$ cat src/rtl/mdb_pkg.sv
// rtl/mdb_pkg.sv - shared EN codes, FSM states and destination helper for the bus master
package mdb_pkg;

    localparam logic [1:0] EN_NONE = 2'b00;
    localparam logic [1:0] EN_A    = 2'b01;
    localparam logic [1:0] EN_B    = 2'b10;
    localparam logic [1:0] EN_C    = 2'b11;

    typedef enum logic [1:0] {
        ST_IDLE   = 2'd0,
        ST_SETUP  = 2'd1,
        ST_STROBE = 2'd2,
        ST_HOLD   = 2'd3
    } mdb_state_e;

    // A destination that selects a real receiver register; anything else is discarded
    function automatic logic dest_is_load(input logic [1:0] dest);
        return (dest == EN_A) || (dest == EN_B) || (dest == EN_C);
    endfunction

endpackage

$ cat src/rtl/mdb_fifo.sv
// rtl/mdb_fifo.sv - request FIFO holding {dest, data} entries for the bus master
module mdb_fifo #(
    parameter int W     = 10,
    parameter int DEPTH = 4
) (
    input  logic         CLK,
    input  logic         Reset,
    input  logic         push,
    input  logic [W-1:0] wdata,
    input  logic         pop,
    output logic [W-1:0] rdata,
    output logic         full,
    output logic         empty
);

    localparam int AW = $clog2(DEPTH);

    logic [W-1:0]  mem [DEPTH];
    logic [AW-1:0] wr_ptr;
    logic [AW-1:0] rd_ptr;
    logic [AW:0]   count;
    logic          do_push;
    logic          do_pop;

    // Guard both sides so a caller can never overrun or underrun the storage
    assign do_push = push && !full;
    assign do_pop  = pop && !empty;
    assign full    = (count == (AW+1)'(DEPTH));
    assign empty   = (count == '0);
    assign rdata   = mem[rd_ptr];

    // Storage array needs no reset; only entries below count are ever read
    always_ff @(posedge CLK) begin
        if (do_push) begin
            mem[wr_ptr] <= wdata;
        end
    end

    // Pointers wrap naturally because DEPTH is a power of two
    always_ff @(posedge CLK or negedge Reset) begin
        if (!Reset) begin
            wr_ptr <= '0;
            rd_ptr <= '0;
            count  <= '0;
        end else begin
            if (do_push) wr_ptr <= wr_ptr + 1'b1;
            if (do_pop)  rd_ptr <= rd_ptr + 1'b1;
            case ({do_push, do_pop})
                2'b10:   count <= count + 1'b1;
                2'b01:   count <= count - 1'b1;
                default: count <= count;
            endcase
        end
    end

endmodule

$ cat src/rtl/multi_drop_bus_master.sv
// rtl/multi_drop_bus_master.sv - serialises buffered write requests onto Bus/EN with setup, strobe and hold
module multi_drop_bus_master
    import mdb_pkg::*;
#(
    parameter int DATA_W     = 8,
    parameter int FIFO_DEPTH = 4,
    parameter int SETUP_CYC  = 1,
    parameter int HOLD_CYC   = 1
) (
    input  logic              CLK,
    input  logic              Reset,
    input  logic [DATA_W-1:0] In_Data,
    input  logic [1:0]        In_Dest,
    input  logic              In_Valid,
    output logic              In_Ready,
    output logic [DATA_W-1:0] Bus,
    output logic              Bus_OE,
    output logic [1:0]        EN,
    output logic              Busy,
    output logic              Drop,
    output logic [7:0]        Tx_Count
);

    localparam logic [3:0] SETUP_LOAD = 4'(SETUP_CYC - 1);
    localparam logic [3:0] HOLD_LOAD  = 4'(HOLD_CYC - 1);

    mdb_state_e        state;
    mdb_state_e        state_nxt;
    logic [3:0]        cnt;
    logic [3:0]        cnt_nxt;
    logic [DATA_W-1:0] sh_data;
    logic [DATA_W-1:0] sh_data_nxt;
    logic [1:0]        sh_dest;
    logic [1:0]        sh_dest_nxt;
    logic              ready_q;
    logic              take;
    logic              push;
    logic              pop;
    logic              fifo_full;
    logic              fifo_empty;
    logic [DATA_W+1:0] fifo_rdata;
    logic [DATA_W-1:0] bus_nxt;
    logic              oe_nxt;
    logic [1:0]        en_nxt;
    logic              drop_nxt;
    logic [7:0]        tx_nxt;

    // ready_q keeps In_Ready low through reset and for the cycle before the first edge
    assign In_Ready = ready_q && !fifo_full;
    assign push     = In_Valid && In_Ready;
    assign Busy     = (state != ST_IDLE) || !fifo_empty;

    mdb_fifo #(
        .W     (DATA_W + 2),
        .DEPTH (FIFO_DEPTH)
    ) u_fifo (
        .CLK   (CLK),
        .Reset (Reset),
        .push  (push),
        .wdata ({In_Dest, In_Data}),
        .pop   (pop),
        .rdata (fifo_rdata),
        .full  (fifo_full),
        .empty (fifo_empty)
    );

    // State, timers, shadow request and all bus-facing outputs update together
    always_ff @(posedge CLK or negedge Reset) begin
        if (!Reset) begin
            state    <= ST_IDLE;
            cnt      <= '0;
            sh_data  <= '0;
            sh_dest  <= EN_NONE;
            ready_q  <= 1'b0;
            Bus      <= '0;
            Bus_OE   <= 1'b0;
            EN       <= EN_NONE;
            Drop     <= 1'b0;
            Tx_Count <= '0;
        end else begin
            state    <= state_nxt;
            cnt      <= cnt_nxt;
            sh_data  <= sh_data_nxt;
            sh_dest  <= sh_dest_nxt;
            ready_q  <= 1'b1;
            Bus      <= bus_nxt;
            Bus_OE   <= oe_nxt;
            EN       <= en_nxt;
            Drop     <= drop_nxt;
            Tx_Count <= tx_nxt;
        end
    end

    // Sequencing: fetch from IDLE or the last HOLD cycle, time SETUP/HOLD with cnt
    always_comb begin
        state_nxt   = state;
        cnt_nxt     = cnt;
        sh_data_nxt = sh_data;
        sh_dest_nxt = sh_dest;
        take        = 1'b0;
        pop         = 1'b0;
        drop_nxt    = 1'b0;
        tx_nxt      = Tx_Count;
        case (state)
            ST_IDLE: begin
                take = !fifo_empty;
            end
            ST_SETUP: begin
                if (cnt == 4'd0) state_nxt = ST_STROBE;
                else             cnt_nxt   = cnt - 4'd1;
            end
            ST_STROBE: begin
                state_nxt = ST_HOLD;
                cnt_nxt   = HOLD_LOAD;
                tx_nxt    = Tx_Count + 8'd1;
            end
            ST_HOLD: begin
                if (cnt == 4'd0) begin
                    state_nxt = ST_IDLE;
                    take      = !fifo_empty;
                end else begin
                    cnt_nxt = cnt - 4'd1;
                end
            end
            default: state_nxt = ST_IDLE;
        endcase
        if (take) begin
            pop         = 1'b1;
            sh_data_nxt = fifo_rdata[DATA_W-1:0];
            sh_dest_nxt = fifo_rdata[DATA_W+1:DATA_W];
            if (dest_is_load(fifo_rdata[DATA_W+1:DATA_W])) begin
                state_nxt = ST_SETUP;
                cnt_nxt   = SETUP_LOAD;
            end else begin
                drop_nxt  = 1'b1;
            end
        end
    end

    // Bus outputs follow the next state so they are registered with no decode glitches
    always_comb begin
        oe_nxt  = (state_nxt != ST_IDLE);
        bus_nxt = oe_nxt ? sh_data_nxt : '0;
        en_nxt  = (state_nxt == ST_STROBE) ? sh_dest_nxt : EN_NONE;
    end

endmodule
$ cat config.mk
export PLATFORM = ihp-sg13g2
export DESIGN_NAME = multi_drop_bus_master
export DESIGN_NICKNAME = d
export VERILOG_FILES = /design/src/rtl/mdb_pkg.sv /design/src/rtl/mdb_fifo.sv /design/src/rtl/multi_drop_bus_master.sv
export SDC_FILE = /design/constraint.sdc
export NUM_CORES = 1
export LEC_CHECK = 0
export ABC_AREA = 1
export ABC_CLOCK_PERIOD_IN_PS = 1100
export BUFFER_PORTS_ARGS = -buffer_cell sg13g2_buf_2
export CAP_MARGIN = 20
export CORE_UTILIZATION = 45
export DETAILED_ROUTE_END_ITERATION = 8
export GPL_ROUTABILITY_DRIVEN = 0
export PLACE_DENSITY = 0.65
export SLEW_MARGIN = 20
export SYNTH_ARGS = -nofsm -noshare
export SYNTH_HDL_FRONTEND = slang
export SYNTH_SLANG_ARGS = --single-unit
$ cat constraint.sdc
create_clock -name CLK -period 1.1 [get_ports CLK]
set_input_delay 0.22 -clock CLK [delete_from_list [all_inputs] [get_ports CLK]]
set_output_delay 0.22 -clock CLK [all_outputs]
set_load 0.01 [all_outputs]
---- Word-level counts from Yosys, hierarchy flattened ----
Memory sizes are Yosys's and may differ from the RTL's.
Index checks and enable logic that the tools add are counted.
word-level totals
  bits in registers ....................... 44
  memory bits (writable) .................. 40
  input bits .............................. 13
  output and inout bits ................... 22
  logic and storage cells ................. 67
  memories kept ........................... 1
cells by class
  $add $sub $neg .......................... 6
  equal/unequal tests ..................... 10
  muxes and demuxes ....................... 21
  reduce and logical (&&, ||, !) cells .... 16
memories
  memory      words  width  read ports  clocked after Yosys merged registers in  write ports  line            source
  u_fifo.mem  4      10     1           0                                        1            mdb_fifo.sv:18  logic [W-1:0] mem [DEPTH];
operators by type and width
  kind                 number
  $mux 8               2
  $eq 2x2->1 const B   6
  $mux 2               6
  $mux 4               3
  $add 8x1->8 const B  1
  $pmux 4 s2           1
  $eq 2x1->1 const B   3
  $mux 1               6
  $pmux 2 s3           1
  $pmux 3 s2           1
  $reduce_bool 2->1    3
  $add 2x1->2 const B  2
  $logic_and 1x1->1    4
  $logic_not 4->1      1
  $sub 4x1->4 const B  1
  $add 3x1->3 const B  1
  $eq 3x3->1 const B   1
  $logic_not 3->1      1
  $logic_or 1x1->1     3
  $sub 3x1->3 const B  1
  $logic_not 1->1      2
  $logic_not 2->1      1
  $pmux 1 s2           1
  $reduce_or 2->1      1

---- Longest topological paths before layout ----
Gate-level depths: netlist of run 1.
  depth after elaboration ................. 8
  depth in mapped cells ................... 10
  gate-level depth less buffers ........... 9

---- By module ----
A second synthesis of run 1 with hierarchy kept.
second synthesis, totals
  cells, all modules ...................... 398
  area, all modules ....................... 6863.5 um^2
by module, submodules not included
  module                 times used  cells each  area an instance (um^2)  sequential area each (um^2)
  mdb_fifo               1           246         3976.8                   2302.5
  multi_drop_bus_master  1           152         2886.7                   1812.6

---- Worst setup path before layout of run 1 ----
OpenSTA, ideal clock, no wires.
  path type ............................... reg-to-reg
  start point ............................. register cnt[1]
  end point ............................... register EN[0]
  library setup time ...................... 0.126 ns
  data arrival time ....................... 0.863 ns
  slack ................................... 0.110 ns
  stages on the path, launching flop included .. 9
  buffers on the path ..................... 1
  period minus slack after synthesis ...... 0.990 ns
  cells stage by stage .................... dfrbpq_1 > nor2_2 > nand3_1 > nand2_2 > nand2_2 > inv_8 > buf_16 > nand2b_1 > a21oi_1
between the ends
  longest elaborated chain between the ends .. 7
ends and longest elaborated chain
  element                    line                                                        source
  start, declared            multi_drop_bus_master.sv:29                                 logic [3:0] cnt;
  start signal, assigned     multi_drop_bus_master.sv:82                                 cnt <= cnt_nxt;
  $logic_not 4->1 (*)        multi_drop_bus_master.sv:109, multi_drop_bus_master.sv:118
  $mux 2 (on tied branches)  multi_drop_bus_master.sv:118, multi_drop_bus_master.sv:109
  $pmux 2 s3                 multi_drop_bus_master.sv:104                                case (state)
  $mux 2                     multi_drop_bus_master.sv:131                                if (dest_is_load(fifo_rdata[DATA_W+1:DATA_W])) begin
  $mux 2                     multi_drop_bus_master.sv:127                                if (take) begin
  $eq 2x2->1                 multi_drop_bus_master.sv:144                                en_nxt = (state_nxt == ST_STROBE) ? sh_dest_nxt : EN_NONE;
  $mux 2 (*)                 multi_drop_bus_master.sv:144
  named net en_nxt[0]        multi_drop_bus_master.sv:44                                 logic [1:0] en_nxt;
  end signal, assigned       multi_drop_bus_master.sv:88                                 EN <= en_nxt;
  end, declared              multi_drop_bus_master.sv:18                                 output logic [1:0] EN,
The timed path passes the listed nets; every way through them passes the cells marked *.
A chain may end at the register's enable or synchronous reset.

---- Worst setup path after layout of run 1 ----
  start point ............................. register state[0]
  end point ............................... register u_fifo.count[0]
between the ends
  longest elaborated chain between the ends .. 6
ends and longest elaborated chain
  element                                          line                          source
  start, declared                                  multi_drop_bus_master.sv:27   mdb_state_e state;
  start signal, assigned                           multi_drop_bus_master.sv:81   state <= state_nxt;
  $eq 2x2->1 or $logic_not 2->1 (tied branches)    multi_drop_bus_master.sv:104
  $pmux 1 s2 (*)                                   multi_drop_bus_master.sv:104
  $mux 1 (*)                                       multi_drop_bus_master.sv:127
  $logic_and 1x1->1 (*)                            mdb_fifo.sv:27                assign do_pop = pop && !empty;
  $eq 2x1->1 or $eq 2x2->1 (tied branches)         mdb_fifo.sv:48                case ({do_push, do_pop})
  $pmux 3 s2 or $reduce_bool 2->1 (tied branches)  n/a
  end signal, assigned                             mdb_fifo.sv:49                2'b10: count <= count + 1'b1;
  end signal, assigned                             mdb_fifo.sv:50                2'b01: count <= count - 1'b1;
  end signal, assigned                             mdb_fifo.sv:51                default: count <= count;
  end, declared                                    mdb_fifo.sv:21                logic [AW:0] count;
Mark *: on every way between the ends. The rest lies on a longest branch, timed or not.

==> impl_metrics.json, run 1 <==
{
  "power.density_nw_per_um2": 1430,
  "cts_max_level": 4,
  "synth_cell_types": 23,
  "nWellTaps": 0,
  "tns_ns": -0.00293,
  "min_period_ns": 1.10,
  "rows": 31,
  "rsz0062_at_grt": "yes",
  "peakVddDrop_mv": 26.2,
  "mappedNetlistArea_um2": 6650,
  "drtIter0Drc": 128,
  "clkSinkCount": 84,
  "firstDrtPassIters": 4,
  "leakagePower_nw": 416,
  "pwr-share-seq": 0.539,
  "vias": 2849,
  "post-place-ws_ns": -0.0395,
  "hpwl_um": 7990,
  "crit_chain": "inv_1 -> nor2_2 -> a21oi_1 -> nand2_2 -> buf_4 -> nor2_2 -> nand2b_1 -> xor2_1",
  "antenna_found_initial": 0,
  "cts_buffers": 17,
  "skew_ns": 0.00675,
  "min_path_type": "primary input to async pin",
  "io_buffers": 34,
  "drc": 0,
  "ff2ff_setup_slack_ns": -0.003,
  "netlist_instances": 383,
  "power_mw": 12.0,
  "slowest_delay_ns": 0.20,
  "clk_path_buf_depth": 2,
  "fin_nets": 549,
  "drv_fanout": 1,
  "synth.largest_area_cell": "dfrbpq_1",
  "grt_pass1_vias": 2987,
  "outcome": "complete, but fails checks",
  "clock_latency_ns": 0.33,
  "slowest_stage": "dfrbpq_2",
  "relSlewSlack": 0.907,
  "clock_power_share": 0.160,
  "io_pins": 35,
  "fin_area_um2": 8390,
  "cts_tree": "built",
  "hold_slack_ns": 0.102,
  "cap_violations": 0,
  "layout-drive-gt1-share": 0.216,
  "crit_fanout": 6,
  "yosysSeqAreaShare": 0.619,
  "crit_path_start_kind": "flop",
  "wl_metal2_um": 5860,
  "yosysWarnings": 1,
  "core-area_um2": 14200,
  "wl_metal4_um": 257,
  "initial_utilization": 0.469,
  "worstSetupPathType": "flop to flop",
  "ys_ff_latch": 84,
  "die_w_um": 157,
  "wl_per_cell_um": 20.1,
  "finalSetupViolations": 1,
  "internal-power_mw": 8.79,
  "grt_pass1_wl_um": 17700,
  "switching_share": 0.266,
  "grt_max_degree": 17,
  "diodes": 0,
  "hold_viol_final": 0,
  "switchingPower_mw": 3.18,
  "ant_nets": 0,
  "gr-total-overflow": 0,
  "drv_slew": 0,
  "root_buffer": "buf_4",
  "area_growth_pct": 26.2,
  "grt_use_total": 0.0628,
  "worst_pin_slew_ns": 0.233,
  "failed_checks": "max-fanout violations, negative setup slack",
  "dr_wl_metal3_um": 4840,
  "p_comb_frac": 0.301,
  "fmax_mhz": 907,
  "synthTopCellsByArea": "dfrbpq_1, o21ai_1, nand2_1",
  "place_area_um2": 7580,
  "cp_common_cell": "nor2_2",
  "crit_arrival_ns": 1.31,
  "viasPerCell": 5.22,
  "finalCritPeriodShare": 1.00,
  "die_h_um": 157,
  "critPathRequiredTime_ns": 1.31,
  "routed_wl_um": 11000,
  "path_clk_slew_ns": 0.04,
  "die-area_um2": 24500,
  "endpoint_kind": "flop",
  "yosysTopAreaCellShare": 0.619,
  "worst_slack_ns": -0.00293,
  "avgSynthCellArea_um2": 17.4
}
## timing repair
action	in CTS	in global routing
gates resized for setup	9	32
hold endpoints to repair	0	0
setup buffers	10	16
pin swaps	2	6
endpoints found under the setup margin	19	57
hold buffers	0	0
## stage by stage
stage	utilization	cells
finish	0.592	546
global route	0.592	546
CTS	0.574	532
detailed placement	0.535	493
global placement	0.535	493
floorplan	-	423
## flip-flops by register name, summed over array words and instances, names as in the netlist
register	cells
u_fifo.mem	40
Bus	8
Tx_Count	8
sh_data	8
cnt	4
u_fifo.count	3
EN	2
sh_dest	2
state	2
u_fifo.rd_ptr	2
u_fifo.wr_ptr	2
Bus_OE	1
Drop	1
ready_q	1
## power by group through the flow
stage               registers [mW]  clock network [mW]  logic [mW]
global route                  6.56                2.09        4.04
detailed placement            6.44                   0        3.21
finish                        6.45                1.91        3.61
global placement              6.42                   0        3.12
CTS                           6.43                1.96        3.32
floorplan                     6.37                   0        2.15
## synth_stat cells
cell type and instances:
a21oi_1 17, a221oi_1 1, and2_1 1, buf_16 1, buf_2 13, dfrbpq_1 84
inv_1 41, inv_2 1, inv_8 1, nand2_1 77, nand2_2 5, nand2b_1 3
nand3_1 10, nand4_1 1, nor2_1 17, nor2_2 5, nor2b_1 10, nor2b_2 1
nor3_1 3, o21ai_1 77, tiehi 1, xnor2_1 10, xor2_1 3
## critical path: cells and delay by family (launching register included)
family,cells,cell delay (ns)
AND/OR/NAND/NOR,4,0.35
flip-flops,1,0.20
buffers and inverters,2,0.19
AO/OA/AOI/OAI,1,0.13
XOR/XNOR,1,0.10
## layout make-up
class / count / area, µm²
Clock inverter: 12 / 65.3
Clock buffer: 17 / 392
Fill cell: 735 / 5780
Sequential cell: 84 / 4130
Timing Repair Buffer: 108 / 1080
Multi-Input combinational cell: 241 / 2170
Inverter: 43 / 254
Tie cell: 41 / 298
## logic make-up (layout without fill, tap and decap cells)
kind of cell           count (synthesis)  after routing  synth area share
AO/OA/AOI/OAI                         95             95             0.130
buffers and inverters                 57            180            0.0619
flip-flops                            84             84             0.619
other                                  1             41           0.00109
XOR/XNOR                              13             13            0.0284
AND/OR/NAND/NOR                      133            133             0.159
## per-layer routing
layer | GRT usage | part of all wire | up-vias
Metal5 | 0 | 0 | -
Metal2 | 0.152 | 0.53 | 1231
Metal4 | 0 | 0.023 | 0
Metal3 | 0.104 | 0.44 | 44
Metal1 | - | - | 1574
## cells in the final DEF, fill, tap and decap left out
cell / synthesis / layout
inv_1: 41 / 52
a21oi_1: 17 / 16
a221oi_1: 1 / 1
nand2b_1: 3 / 3
dfrbpq_1: 84 / 76
buf_1: 0 / 44
nor3_1: 3 / 3
and2_1: 1 / 1
inv_2: 1 / 1
nand3_1: 10 / 10
nor2_2: 5 / 8
nor2b_1: 10 / 9
tiehi: 1 / 41
nand2_2: 5 / 15
nor2b_2: 1 / 2
inv_8: 1 / 1
a21oi_2: 0 / 1
nand2_1: 77 / 67
buf_4: 0 / 5
buf_8: 0 / 27
nor2_1: 17 / 14
inv_4: 0 / 1
o21ai_1: 77 / 77
buf_2: 13 / 49
xor2_1: 3 / 3
nand4_1: 1 / 1
xnor2_1: 10 / 10
dfrbpq_2: 0 / 8
## worst paths after layout
check                                 start                to  depth (start not counted)
worst min-delay path                  Reset        sh_dest[1]                          1
max in group asynchronous             Reset  u_fifo.rd_ptr[0]                          2
worst max register to register     state[0]   u_fifo.count[0]                          8
worst max-delay path               state[0]   u_fifo.count[0]                          8
min in group CLK                 In_Data[4]  u_fifo.mem[1][4]                          3
worst min register to register  Tx_Count[7]       Tx_Count[7]                          1
(Power assumes the default switching activity.)
==> run 2, diff against run 1 <==
- ABC_CLOCK_PERIOD_IN_PS: 1100 -> 1400
- CAP_MARGIN: 20 -> 5
- clock period: 1.1 -> 1.4 ns (I/O delays scaled with it)
==> run 2 against run 1 <==
The run ends with max-fanout violations unresolved. Hold slack better by 0.079 ns. Clock power fell by 21%. First-iteration DRC count down 2.3%. Non-clock buffer count shrank 37. Cell count shrank 6.8%. Clock skew down 0.0011 ns. Die area did not move. Register-to-register slack better by 0.15 ns. Critical path depth fell by 1. Critical path type unchanged. Critical endpoint is now u_fifo.mem[2][3].
==> impl_metrics.json, run 2 (synthesis gave the netlist of run 1 again) <==
{
  "area_growth_pct": 17.7,
  "pwr-share-seq": 0.572,
  "fin_nets": 512,
  "viasPerCell": 5.26,
  "grt_use_total": 0.0593,
  "antenna_found_initial": 0,
  "routed_wl_um": 10000,
  "outcome": "complete, but fails checks",
  "drc": 0,
  "cts_max_level": 4,
  "leakagePower_nw": 437,
  "gr-total-overflow": 0,
  "failed_checks": "max-fanout violations",
  "worst_r2r_path_depth": 7,
  "rows": 31,
  "holdBufCountCts": 0,
  "worstSetupPathType": "flop to flop",
  "wl_per_cell_um": 19.7,
  "cts_tree": "built",
  "p_comb_frac": 0.258,
  "final_cell_mix": "dfrbpq_1, o21ai_1, nand2_1",
  "largest_reg_flops": 40,
  "vias": 2677,
  "clk_path_buf_depth": 2,
  "largest_register": "u_fifo.mem",
  "die-area_um2": 24500,
  "grt_pass1_vias": 2827,
  "initial_utilization": 0.469,
  "die_h_um": 157,
  "critPathRequiredTime_ns": 1.60,
  "firstDrtPassIters": 4,
  "core-area_um2": 14200,
  "power_mw": 8.81,
  "mostFrequentLayoutCell": "dfrbpq_1",
  "switchingPower_mw": 2.30,
  "rsz0062_at_grt": "yes",
  "clock_latency_ns": 0.34,
  "nWellTaps": 0,
  "ant_nets": 0,
  "postCtsResizedCells": 0,
  "fmax_mhz": 797,
  "clock_power_share": 0.171,
  "peakVddDrop_mv": 12.9,
  "io_buffers": 34,
  "cts_buffers": 17,
  "critPathLaunch": "u_fifo.count[0]",
  "finalSetupViolations": 0,
  "place_area_um2": 7370,
  "timing.rr.start": "u_fifo.count[0]",
  "power.density_nw_per_um2": 1130,
  "root_buffer": "buf_4",
  "finalCritPeriodShare": 0.896,
  "grt_pass1_wl_um": 16400,
  "hold_slack_ns": 0.181,
  "internal-power_mw": 6.51,
  "switching_share": 0.261,
  "diodes": 0,
  "drtIter0Drc": 125,
  "endpoint_kind": "flop",
  "cap_violations": 0,
  "crit_path_start_kind": "flop",
  "post-place-ws_ns": 0.127,
  "worst_slack_ns": 0.146,
  "relSlewSlack": 0.909,
  "die_w_um": 157,
  "fin_area_um2": 7830,
  "clkSinkCount": 84,
  "hold_path_depth": 3,
  "drv_slew": 0,
  "grt_max_degree": 17,
  "finalCoreUtilization": 0.552,
  "cts_setup_buffers": 0,
  "min_period_ns": 1.25,
  "layout-drive-gt1-share": 0.139,
  "crit_fanout": 8,
  "layout.cells.non_filler": 509,
  "io_pins": 35,
  "tns_ns": 0,
  "min_from": "In_Data[4]",
  "min_path_type": "primary input to flop",
  "drv_fanout": 1,
  "placed_cells": 480,
  "worst_pin_slew_ns": 0.227,
  "skew_ns": 0.00570,
  "hold_viol_final": 0,
  "crit_arrival_ns": 1.46,
  "path_clk_slew_ns": 0.04,
  "hpwl_um": 7780
}
[run 2: cell types whose count changed in the layout (fill, tap and decap cells not counted), sizes merged]
cell	change
buf	-37
[run 2: power by group through the flow]
| stage | combinational (mW) | sequential [mW] | clock, mW |
|---|---|---|---|
| floorplan | 1.69 | 5.01 | 0 |
| global placement | 2.21 | 5.06 | 0 |
| detailed placement | 2.28 | 5.08 | 0 |
| CTS | 2.29 | 5.05 | 1.55 |
| global route | 2.60 | 5.12 | 1.65 |
| finish | 2.27 | 5.04 | 1.50 |
[run 2: cell type report]
class	count	area (µm²)
fillers	784	6340
flip-flops and latches	84	4120
multi-input cells	241	2120
repair buffers	71	595
clock buffers	17	392
tie cells	41	298
inverters	43	249
clock inverters	12	65.3
[run 2: worst max-delay path, cell delays in order (launching register included)]
cell	delay (ns)
dfrbpq_1	0.21
nor2_2	0.07
nand2_1	0.05
nand3_1	0.16
nor2_1	0.12
nand2_1	0.19
buf_1	0.19
o21ai_1	0.11
[run 2: metal layers]
| layer | vias to the layer above | wire length (µm) | track usage |
|---|---|---|---|
| Metal1 | 1503 | - | - |
| Metal5 | - | 0 | 0 |
| Metal3 | 23 | 4680 | 0.0982 |
| Metal4 | 0 | 80 | 0 |
| Metal2 | 1151 | 5270 | 0.144 |
[run 2: path summary, 6_finish.rpt]
path,slack (ns),end
hold reg to reg,0.28,Tx_Count[7]
min in group asynchronous,0.19,cnt[1]
max in group asynchronous,0.84,sh_data[5]
setup / recovery,0.15,u_fifo.mem[2][3]
hold / removal,0.18,u_fifo.mem[0][4]
setup reg to reg,0.15,u_fifo.mem[2][3]
==> run 3, diff against run 2 <==
- CORE_UTILIZATION: 45 -> 62
- MAX_ROUTING_LAYER: default -> Metal4
- PLACE_DENSITY: 0.65 -> 0.86
==> run 3 against run 2 <==
The flow still finishes with violations (max-fanout violations). Via count rose by 7.2%. Global-route usage rose by 5.0 points. Register-to-register slack barely moved. Critical endpoint is now u_fifo.mem[3][0]. Clock power barely moved. Fmax fell by 1.1%. First-iteration DRC count rose by 47%. Critical path type unchanged. Largest power group unchanged. Core utilization rose by 19 points. Sequential share of layout area barely moved. Non-clock buffer count fell by 1. Wire length rose by 4.3%. Clock skew fell by 0.0018 ns.
==> impl_metrics.json, run 3 (synthesis gave the netlist of run 1 again) <==
{
  "outcome": "complete, but fails checks",
  "failed_checks": "max-fanout violations",
  "die-area_um2": 19200,
  "ant_nets": 0,
  "cts_tree": "built",
  "path_buf_inv": 1,
  "crit_arrival_ns": 1.47,
  "die_w_um": 139,
  "hpwl_um": 8050,
  "peakVddDrop_mv": 12.8,
  "crit_chain": "nor2_2 -> nand2_1 -> nand3_1 -> nor2b_2 -> nand2_1 -> buf_4 -> o21ai_1",
  "final_cell_mix": "dfrbpq_1, o21ai_1, nand2_1",
  "path_clk_slew_ns": 0.04,
  "finalCritPeriodShare": 0.906,
  "relSlewSlack": 0.908,
  "fmax_mhz": 789,
  "place_area_um2": 7370,
  "clkSinkCount": 84,
  "worstSetupPathType": "flop to flop",
  "layout-drive-gt1-share": 0.142,
  "holdBufCountCts": 0,
  "grt_pass1_vias": 2858,
  "cts_max_level": 4,
  "io_buffers": 34,
  "drv_fanout": 1,
  "hold_viol_final": 0,
  "timing.rr.start": "u_fifo.count[0]",
  "cts_buffers": 17,
  "worst_pin_slew_ns": 0.230,
  "rsz0062_at_grt": "no",
  "viasPerCell": 5.65,
  "post-place-ws_ns": 0.113,
  "cp_common_cell": "nand2_1",
  "worst_slack_ns": 0.132,
  "skew_ns": 0.00385,
  "initial_utilization": 0.631,
  "mostFrequentLayoutCell": "dfrbpq_1",
  "min_period_ns": 1.27,
  "firstDrtPassIters": 4,
  "grt_use_total": 0.109,
  "clock_latency_ns": 0.34,
  "die_h_um": 139,
  "drc": 0,
  "vias": 2870,
  "root_buffer": "buf_4",
  "nWellTaps": 0,
  "fin_nets": 511,
  "power.density_nw_per_um2": 1130,
  "power_mw": 8.88,
  "area_growth_pct": 17.8,
  "drv_slew": 0,
  "endpoint_kind": "flop",
  "clk_path_buf_depth": 2,
  "core-area_um2": 10500,
  "diodes": 0,
  "tns_ns": 0,
  "routed_wl_um": 10500,
  "critPathLaunch": "u_fifo.count[0]",
  "slowest_delay_ns": 0.24,
  "wl_per_cell_um": 20.6,
  "rows": 27,
  "io_pins": 35,
  "slowest_stage": "nand2_1",
  "gr-total-overflow": 0,
  "cpLargestDelayFamily": "simple AND/OR/NAND/NOR gates",
  "leakagePower_nw": 216,
  "antenna_found_initial": 0,
  "crit_path_start_kind": "flop",
  "grt_pass1_wl_um": 17100,
  "finalCoreUtilization": 0.743,
  "finalSetupViolations": 0,
  "cap_violations": 0,
  "min_path_type": "primary input to async pin",
  "critPathRequiredTime_ns": 1.60,
  "grt_max_degree": 17,
  "crit_fanout": 8,
  "fillCellCount": 467,
  "fin_area_um2": 7830,
  "largest_register": "u_fifo.mem",
  "largest_reg_flops": 40,
  "drtIter0Drc": 184
}
## run 3: power by group
group / switching [mW] / internal [mW] / total (mW)
sequential: 0.335 / 4.70 / 5.03
combinational: 1.44 / 0.918 / 2.36
clock: 0.607 / 0.887 / 1.49
## run 3: metal layers
layer   vias to the layer above  track usage  part of all wire  routed length [µm]
Metal5                        -            -                 0                   0
Metal2                     1276        0.210              0.53                5590
Metal4                        0      0.00340             0.049                 511
Metal1                     1501            -                 -                   -
Metal3                       93        0.113              0.42                4350
## run 3: worst paths after layout
kind                                     to  slack (ns)  cells after the start
setup reg to reg           u_fifo.mem[3][0]        0.13                      7
max in group asynchronous       Tx_Count[5]        0.80                      3
hold reg to reg                 Tx_Count[7]        0.28                      1
hold / removal                   sh_dest[0]        0.18                      1
setup / recovery           u_fifo.mem[3][0]        0.13                      7
min in group CLK           u_fifo.mem[0][9]        0.18                      3
## run 3: final cells by class
cell class	instances	area, µm²	share of cell area
clock buffers	17	392	0.0500
clock inverters	12	65.3	0.00834
inverters	43	249	0.0317
multi-input cells	241	2120	0.271
flip-flops and latches	84	4120	0.525
tie cells	41	298	0.0380
repair buffers	70	593	0.0758
## run 3: per-stage QoR
| step | hold slack, ns | cells |
|---|---|---|
| floorplan | 0.268 | 423 |
| global placement | 0.265 | 479 |
| detailed placement | 0.268 | 479 |
| CTS | 0.167 | 508 |
| global route | 0.159 | 508 |
| finish | 0.179 | 508 |
## run 3: worst register-to-register path: stages (launching register included)
cell      delay [ns]
dfrbpq_1        0.21
nor2_2          0.08
nand2_1         0.05
nand3_1         0.14
nor2b_2         0.13
nand2_1         0.24
buf_4           0.17
o21ai_1         0.11
## run 3: what timing repair did
action | in CTS | in global routing
hold endpoints to repair | 0 | 0
setup buffers | 0 | 0
endpoints found under the setup margin | 0 | 5
resized for setup | 0 | 1
